<file path="config.mk">
export PLATFORM = ihp-sg13g2
export DESIGN_NAME = action_scheduler
export DESIGN_NICKNAME = d
export VERILOG_FILES = /design/src/rtl/action_scheduler_pkg.sv /design/src/rtl/action_scheduler_req_latch.sv /design/src/rtl/action_scheduler.sv
export SDC_FILE = /design/constraint.sdc
export NUM_CORES = 1
export LEC_CHECK = 0
export ABC_CLOCK_PERIOD_IN_PS = 1520
export BUFFER_PORTS_ARGS = -buffer_cell sg13g2_buf_2
export CORE_MARGIN = 20
export CORE_UTILIZATION = 40
export CTS_BUF_LIST = sg13g2_buf_16
export DETAILED_ROUTE_END_ITERATION = 12
export PLACE_DENSITY_LB_ADDON = 0.05
export SYNTH_ARGS = -nofsm -noshare
export SYNTH_HDL_FRONTEND = slang
export SYNTH_SLANG_ARGS = --single-unit
</file>
<file path="constraint.sdc">
create_clock -name clk -period 1.52 [get_ports clk]
set_clock_uncertainty 0.1 [all_clocks]
set_input_delay 0 -clock clk [delete_from_list [all_inputs] [get_ports clk]]
set_output_delay 0 -clock clk [all_outputs]
set_load 0.01 [all_outputs]
</file>
<file path="src/rtl/action_scheduler_pkg.sv">
// Shared command codes, scheduler states and source ordering for the action scheduler.
// Command codes are common with the central pet FSM, so keep them in step with it.
package action_scheduler_pkg;

   localparam int NUM_SRC = 6;
   localparam int CNT_W   = 26;

   // Pending-vector bit positions: {test, giro, play, feed, awake, sleep}
   localparam int SRC_SLEEP = 0;
   localparam int SRC_AWAKE = 1;
   localparam int SRC_FEED  = 2;
   localparam int SRC_PLAY  = 3;
   localparam int SRC_GIRO  = 4;
   localparam int SRC_TEST  = 5;

   // Sources that make no sense while the pet sleeps
   localparam logic [NUM_SRC-1:0] SLEEP_FILTER_MASK = 6'b01_1101;

   typedef enum logic [2:0] {
      CMD_NONE  = 3'd0,
      CMD_SLEEP = 3'd1,
      CMD_AWAKE = 3'd2,
      CMD_FEED  = 3'd3,
      CMD_PLAY  = 3'd4,
      CMD_GIRO  = 3'd5,
      CMD_TEST  = 3'd6
   } cmd_e;

   typedef enum logic [1:0] {
      ST_IDLE     = 2'd0,
      ST_GRANT    = 2'd1,
      ST_COOLDOWN = 2'd2
   } sched_state_e;

   // Fixed priority: test, awake, sleep, feed, play, giro
   function automatic cmd_e pick_code(input logic [NUM_SRC-1:0] elig);
      if (elig[SRC_TEST])       pick_code = CMD_TEST;
      else if (elig[SRC_AWAKE]) pick_code = CMD_AWAKE;
      else if (elig[SRC_SLEEP]) pick_code = CMD_SLEEP;
      else if (elig[SRC_FEED])  pick_code = CMD_FEED;
      else if (elig[SRC_PLAY])  pick_code = CMD_PLAY;
      else if (elig[SRC_GIRO])  pick_code = CMD_GIRO;
      else                      pick_code = CMD_NONE;
   endfunction

endpackage

</file>
<file path="src/rtl/action_scheduler_req_latch.sv">
// Rising-edge detector plus pending bit; edge sets the bit one cycle later, filter clears it.
// No backpressure: edges on an already-pending bit merge, filtered edges raise a drop strobe.
module action_scheduler_req_latch (
   input  logic clk,
   input  logic rst,
   input  logic req,
   input  logic filter,
   input  logic clr,
   output logic pending,
   output logic drop
);

   logic req_q;
   logic pend_q;
   logic pend_d;
   logic edge_det;

   always_comb begin
      edge_det = req & ~req_q;
      drop     = filter & edge_det;
      pend_d   = pend_q;
      // A fresh edge beats the grant-time clear
      if (filter)
         pend_d = 1'b0;
      else if (edge_det)
         pend_d = 1'b1;
      else if (clr)
         pend_d = 1'b0;
   end

   always_ff @(posedge clk) begin
      if (rst) begin
         req_q  <= 1'b0;
         pend_q <= 1'b0;
      end else begin
         req_q  <= req;
         pend_q <= pend_d;
      end
   end

   assign pending = pend_q;

endmodule

</file>
<file path="src/rtl/action_scheduler.sv">
// Serialises button/sensor events into one command stream; edge to cmd_valid is 2 cycles from IDLE.
// Backpressure: cmd_valid holds until cmd_ack or ACK_TIMEOUT, then a COOLDOWN_CYCLES gap; edges keep latching.
module action_scheduler
   import action_scheduler_pkg::*;
#(
   parameter int COOLDOWN_CYCLES = 25_000_000,
   parameter int ACK_TIMEOUT     = 50_000_000
) (
   input  logic       clk,
   input  logic       rst,
   input  logic       req_sleep,
   input  logic       req_awake,
   input  logic       req_feed,
   input  logic       req_play,
   input  logic       req_giro,
   input  logic       req_test,
   input  logic       asleep,
   input  logic       cmd_ack,
   output logic       cmd_valid,
   output logic [2:0] cmd_code,
   output logic [5:0] pending,
   output logic       timeout_err,
   output logic [7:0] drop_cnt
);

   localparam logic [CNT_W-1:0] ACK_LAST  = CNT_W'(ACK_TIMEOUT - 1);
   localparam logic [CNT_W-1:0] COOL_LAST = CNT_W'(COOLDOWN_CYCLES - 1);

   sched_state_e       state_q;
   logic [CNT_W-1:0]   cnt_q;
   logic               cmd_valid_q;
   cmd_e               cmd_code_q;
   logic               timeout_q;
   logic [7:0]         drop_cnt_q;
   logic [7:0]         drop_cnt_d;

   logic [NUM_SRC-1:0] req_vec;
   logic [NUM_SRC-1:0] filter_vec;
   logic [NUM_SRC-1:0] pend_vec;
   logic [NUM_SRC-1:0] clr_vec;
   logic [NUM_SRC-1:0] drop_vec;
   logic [NUM_SRC-1:0] eligible;
   cmd_e               sel_code;
   logic [2:0]         drop_sum;
   logic [8:0]         drop_ext;

   assign req_vec    = {req_test, req_giro, req_play, req_feed, req_awake, req_sleep};
   assign filter_vec = asleep ? SLEEP_FILTER_MASK : '0;

   for (genvar g = 0; g < NUM_SRC; g++) begin : g_src
      action_scheduler_req_latch u_latch (
         .clk     (clk),
         .rst     (rst),
         .req     (req_vec[g]),
         .filter  (filter_vec[g]),
         .clr     (clr_vec[g]),
         .pending (pend_vec[g]),
         .drop    (drop_vec[g])
      );
   end

   // Filtered bits are being cleared this cycle, so they must not win the grant either
   always_comb begin
      eligible = pend_vec & ~filter_vec;
      sel_code = pick_code(eligible);
      clr_vec  = '0;
      for (int i = 0; i < NUM_SRC; i++)
         clr_vec[i] = (state_q == ST_IDLE) && (sel_code == cmd_e'(3'(i + 1)));
   end

   always_comb begin
      drop_sum = '0;
      for (int i = 0; i < NUM_SRC; i++)
         drop_sum = drop_sum + 3'(drop_vec[i]);
      drop_ext   = {1'b0, drop_cnt_q} + {6'b0, drop_sum};
      drop_cnt_d = drop_ext[8] ? 8'hFF : drop_ext[7:0];
   end

   always_ff @(posedge clk) begin
      if (rst) begin
         state_q     <= ST_IDLE;
         cnt_q       <= '0;
         cmd_valid_q <= 1'b0;
         cmd_code_q  <= CMD_NONE;
         timeout_q   <= 1'b0;
         drop_cnt_q  <= '0;
      end else begin
         timeout_q  <= 1'b0;
         drop_cnt_q <= drop_cnt_d;
         case (state_q)
            ST_IDLE: begin
               if (sel_code != CMD_NONE) begin
                  state_q     <= ST_GRANT;
                  cnt_q       <= '0;
                  cmd_valid_q <= 1'b1;
                  cmd_code_q  <= sel_code;
               end
            end
            ST_GRANT: begin
               if (cmd_ack || (cnt_q == ACK_LAST)) begin
                  // Unacknowledged commands are dropped, never re-queued
                  timeout_q   <= ~cmd_ack;
                  cmd_valid_q <= 1'b0;
                  cmd_code_q  <= CMD_NONE;
                  cnt_q       <= '0;
                  state_q     <= (COOLDOWN_CYCLES == 0) ? ST_IDLE : ST_COOLDOWN;
               end else begin
                  cnt_q <= cnt_q + CNT_W'(1);
               end
            end
            ST_COOLDOWN: begin
               if (cnt_q == COOL_LAST) begin
                  state_q <= ST_IDLE;
                  cnt_q   <= '0;
               end else begin
                  cnt_q <= cnt_q + CNT_W'(1);
               end
            end
            default: begin
               state_q     <= ST_IDLE;
               cnt_q       <= '0;
               cmd_valid_q <= 1'b0;
               cmd_code_q  <= CMD_NONE;
            end
         endcase
      end
   end

   assign cmd_valid   = cmd_valid_q;
   assign cmd_code    = cmd_code_q;
   assign pending     = pend_vec;
   assign timeout_err = timeout_q;
   assign drop_cnt    = drop_cnt_q;

endmodule

</file>
==> results.toml, run 1 <==
[pwr]
ir_worst_vdd_v = 0.00551
design_power_total_mw = 3.73
leakage_nw = 389
power.density_nw_per_um2 = 562

[placement]
portBuffers = 28
place_area_sq_um = 5880
routabilityCongestion = 0.488
dp_hpwl_mm = 6.74

[clock_tree]
ctsLongestPathBuffers = 2
root_buffer = "buf_16"
cts.sinks = 53
clk_latency_ns = 0.16
clk_pin_slew_ns = 0.03
cts_tree = "done"
cts_buffers = 9
htree_num_levels = 3

[job]
drv_cap = 0

[finish]
drive_gt1_share_pct = 17.0
fin_nets = 449
antenna-diode-count = 0
area_growth_pct = 29.6
final_common_cell = "tiehi"
layout_common_cells = "53 x tiehi, 50 x dfrbpq_1, 36 x buf_1"
final_cell_area_sq_um = 6640

[sta]
finalHoldViolations = 0
max_clock_freq_mhz = 679
post-route-min-period_ns = 1.47
rsz0062_at_grt = "yes"
worst_slew_pin_slew_ns = 0.206
slew_viol_final = 0
setup-violations-final = 0
drv_fanout = 0
setup_tns_ns = 0
slew_headroom_pct = 91.8
hold_ws_ns = 0.0595
fin_crit_sh_pct = 96.9

[die]
tap-cell-count = 0
initial_core_util_pct = 41.5
dieArea_sq_um = 23500
die_w_um = 153
num_rows = 29
num_io_pins = 29
core_area_sq_um = 12400
die_h_um = 153

[synth]
ys_seq_area_share_pct = 50.7
syn_inst = 310
netlist_area_sq_um = 5130
ys_types = 36
ys_ff_latch = 53
syn_area_per_cell_sq_um = 16.5
ys_warn_count = 1

[critical_path]
crit_arrival_ns = 1.42
worst_ep_required_time_ns = 1.47
cp-end-kind = "flip-flop"
worstSetupPathType = "flip-flop to flip-flop"
critPathMaxFanout = 5
cp-start-kind = "flip-flop"

[route]
dr.pass1.iters = 4
drtIter0Drc = 66
routed_wl_mm = 8.75
ant_nets = 0
drc = 0
viasPerCell = 5.26
routedWlPerCell_um = 19.9
dr_total_vias = 2316

[global_routing]
grt_max_degree = 9
grt_antenna_before_repair = 0
grt_overflow = 0
grtUsageTotal_pct = 5.24
first_global_vias = 2408
grt_pass1_wl_mm = 14.1

[outcome]
status = "completed"

[hold_path]
hold_path_class = "input port to flip-flop"
==> through the flow <==
| step | util [%] | instances | worst slack [ns] |
|---|---|---|---|
| floorplan | - | 362 | 0.150 |
| global placement | 47.6 | 407 | 0.0669 |
| detailed placement | 47.6 | 407 | 0.0335 |
| CTS | 52.1 | 427 | 0.0166 |
| global route | 53.7 | 440 | -0.0436 |
| finish | 53.7 | 440 | 0.0474 |
==> state kept, by name (all words and copies together), names as in the netlist <==
signal	cells
g_src.u_latch.req_q	6
cmd_code	3
state_q	2
drop_cnt	8
g_src.u_latch.pending	6
timeout_err	1
cmd_valid	1
cnt_q	26
==> report_power, final <==
group,switching (mW),internal [mW]
Combinational,0.237,0.210
Sequential,0.0387,1.97
Clock,0.408,0.866
==> synth_stat cells (all sizes together) <==
cell type	instances	area (sq um)
a21o	2	25.4
a21oi	23	220
a221oi	2	29.0
a22oi	2	21.7
and2	6	54.4
and3	6	76.2
and4	8	118
buf	13	129
dfrbpq	53	2600
inv	14	76.2
mux2	1	18.1
nand2	27	207
nand2b	11	99.8
nand3	19	172
nand3b	1	12.7
nand4	13	142
nor2	36	265
nor2b	14	131
nor3	5	52.6
nor4	8	109
o21ai	12	109
or2	4	36.3
or3	1	12.7
or4	1	14.5
tiehi	1	7.26
xnor2	14	203
xor2	13	189
==> timing repair <==
item | CTS | global route
hold endpoints to repair | 14 | 0
setup buffers | 0 | 13
endpoints found under the setup margin | 0 | 25
hold buffers | 8 | 0
gates resized for setup | 0 | 25
==> logic make-up (layout without fill, tap and decap cells) <==
| group | count (synthesis) | count (layout) | synth area share [%] |
|---|---|---|---|
| muxes | 1 | 1 | 0.354 |
| DFF | 53 | 53 | 50.7 |
| AOI/OAI and AO/OA | 41 | 41 | 7.89 |
| and+or+nand+nor | 160 | 160 | 29.3 |
| other | 1 | 53 | 0.142 |
| xor gates and xnor gates | 27 | 27 | 7.65 |
| buffers and inverters | 27 | 105 | 4.00 |
==> path summary, 6_finish.rpt <==
| check | from | end | slack (ns) | cells after the start |
|---|---|---|---|---|
| setup / recovery | cnt_q[8]$_SDFFE_PP0P_ | cmd_code[0]$_SDFFE_PP0P_ | 0.05 | 8 |
| hold / removal | asleep | cmd_code[0]$_SDFFE_PP0P_ | 0.06 | 4 |
| setup reg to reg | cnt_q[8]$_SDFFE_PP0P_ | cmd_code[0]$_SDFFE_PP0P_ | 0.05 | 8 |
| hold reg to reg | cmd_code[0]$_SDFFE_PP0P_ | cmd_code[0]$_SDFFE_PP0P_ | 0.20 | 2 |
==> critical path: stages (launching register included) <==
cell	delay, ns
dfrbpq_2	0.19
or4_1	0.21
nor4_2	0.17
nand4_1	0.20
nand2_2	0.08
nand3_1	0.12
nand2_2	0.13
buf_2	0.11
o21ai_1	0.05
==> per-layer routing <==
metal / wire (um) / up-vias / global-route usage [%] / part of all wire (%)
Metal2: 4550 / 982 / 12.5 / 52
Metal4: 86 / 0 / 0 / 0.98
Metal3: 4110 / 21 / 8.90 / 47
Metal5: 0 / - / 0 / 0
Metal1: - / 1313 / - / -
==> final cells by class <==
class / instances / area (sq um)
fillers: 720 / 5720
clock inverters: 3 / 16.3
flip-flops and latches: 53 / 2600
inverters: 14 / 76.2
tie cells: 53 / 385
multi-input cells: 229 / 2370
clock buffers: 9 / 408
repair buffers: 79 / 782
Power figures use the tool's default switching activity.
==> run 2: changes to the inputs <==
--- a/config.mk
+++ b/config.mk
@@ -9,7 +9,6 @@
 export BUFFER_PORTS_ARGS = -buffer_cell sg13g2_buf_2
 export CORE_MARGIN = 20
 export CORE_UTILIZATION = 40
-export CTS_BUF_LIST = sg13g2_buf_16
 export DETAILED_ROUTE_END_ITERATION = 12
 export PLACE_DENSITY_LB_ADDON = 0.05
 export SYNTH_ARGS = -nofsm -noshare
==> run 2 against run 1 <==
  * Core utilization fell by 2.4 points
  * First-iteration DRC count up 12%
  * Register-to-register slack about the same
  * Worst hold slack better by 0.12 ns
  * Clock power fell by 58%
  * Die area is the same
  * Clock-buffer cell count did not move
  * Power is 20% lower
==> results.toml, run 2 (same netlist as run 1, synthesis figures left out) <==
[outcome]
status = "completed"

[pwr]
design_power_total_mw = 2.98
power.density_nw_per_um2 = 470
ir_worst_vdd_v = 0.00610
leakage_nw = 397

[critical_path]
critPathMaxFanout = 5
cp-end-kind = "flip-flop"
cp-start-kind = "flip-flop"
worst_ep_required_time_ns = 1.55
worstSetupPathType = "flip-flop to flip-flop"
crit_arrival_ns = 1.50

[clock_tree]
htree_num_levels = 3
clk_pin_slew_ns = 0.06
ctsLongestPathBuffers = 2
clk_latency_ns = 0.25
cts_tree = "done"
cts_buffers = 9
root_buffer = "buf_4"
cts.sinks = 53

[placement]
dp_hpwl_mm = 6.74
routabilityCongestion = 0.488
pre_cts_ws_ns = 0.0335
portBuffers = 28
place_inst = 407
place_area_sq_um = 5880

[global_routing]
grt_antenna_before_repair = 0
first_global_vias = 2448
grt_max_degree = 9
grt_pass1_wl_mm = 14.2
grt_overflow = 0
grtUsageTotal_pct = 5.32

[sta]
rsz0062_at_grt = "yes"
slew_headroom_pct = 91.8
slew_viol_final = 0
max_clock_freq_mhz = 678
setup_slack_ns = 0.0452
fin_crit_sh_pct = 97.0
worst_slew_pin_slew_ns = 0.206
finalHoldViolations = 0
drv_fanout = 0
setup-violations-final = 0
post-route-min-period_ns = 1.47
setup_tns_ns = 0
hold_ws_ns = 0.181

[route]
viasPerCell = 5.23
routedWlPerCell_um = 20.1
dr_total_vias = 2279
routed_wl_mm = 8.77
drtIter0Drc = 74
drc = 0
dr.pass1.iters = 4
ant_nets = 0

[die]
dieArea_sq_um = 23500
tap-cell-count = 0
die_h_um = 153
num_rows = 29
num_io_pins = 29
core_area_sq_um = 12400
initial_core_util_pct = 41.5
die_w_um = 153

[job]
drv_cap = 0

[finish]
antenna-diode-count = 0
layout_common_cells = "53 x tiehi, 50 x dfrbpq_1, 31 x buf_1"
nFillCells = 746
final_common_cell = "tiehi"
area_growth_pct = 23.8
regMostFlops = "cnt_q"
final_cell_area_sq_um = 6340
fin_util_pct = 51.3
drive_gt1_share_pct = 16.7
fin_cells = 436
largest_reg_flops = 26
fin_nets = 445

[hold_path]
hold_path_class = "input port to flip-flop"
[run 2: layout make-up]
class / count / area [sq um] / share of cell area [%]
Inverter: 14 / 76.2 / 1.20
Sequential cell: 53 / 2600 / 41.0
Tie cell: 53 / 385 / 6.06
Timing Repair Buffer: 75 / 762 / 12.0
Clock buffer: 9 / 131 / 2.06
Clock inverter: 3 / 16.3 / 0.257
Multi-Input combinational cell: 229 / 2370 / 37.4
[run 2: metal layers]
layer | share of wire [%] | wire (um) | track usage [%]
Metal2 | 52 | 4530 | 12.7
Metal5 | 0 | 0 | 0
Metal4 | 1.0 | 88 | 0
Metal3 | 47 | 4160 | 9.04
[run 2: timing repair]
item,CTS,global route
setup endpoints to repair,0,22
hold buffers,9,0
gates resized for setup,0,23
hold endpoints to repair,21,0
setup buffers,0,8
[run 2: worst max-delay path: stages (launching register included)]
cell and delay [ns]:
dfrbpq_2 0.20, or4_1 0.21, nor4_2 0.17, nand4_1 0.20
nand2_2 0.07, nand3_1 0.12, nand2_2 0.13, buf_1 0.10
o21ai_1 0.05
[run 2: path summary, 6_finish.rpt]
check,cells past startpoint,endpoint,startpoint,slack (ns)
max,8,cmd_code[2]$_SDFFE_PP0P_,cnt_q[8]$_SDFFE_PP0P_,0.05
min,3,g_src[1].u_latch.req_q$_SDFF_PP0_,req_awake,0.18
max reg2reg,8,cmd_code[2]$_SDFFE_PP0P_,cnt_q[8]$_SDFFE_PP0P_,0.05
min reg2reg,2,cmd_code[0]$_SDFFE_PP0P_,cmd_code[0]$_SDFFE_PP0P_,0.20
[run 2: report_power, final]
group | internal (mW) | total, mW | switching, mW
Sequential | 1.96 | 2.00 | 0.0389
Clock | 0.225 | 0.537 | 0.312
Combinational | 0.208 | 0.443 | 0.235
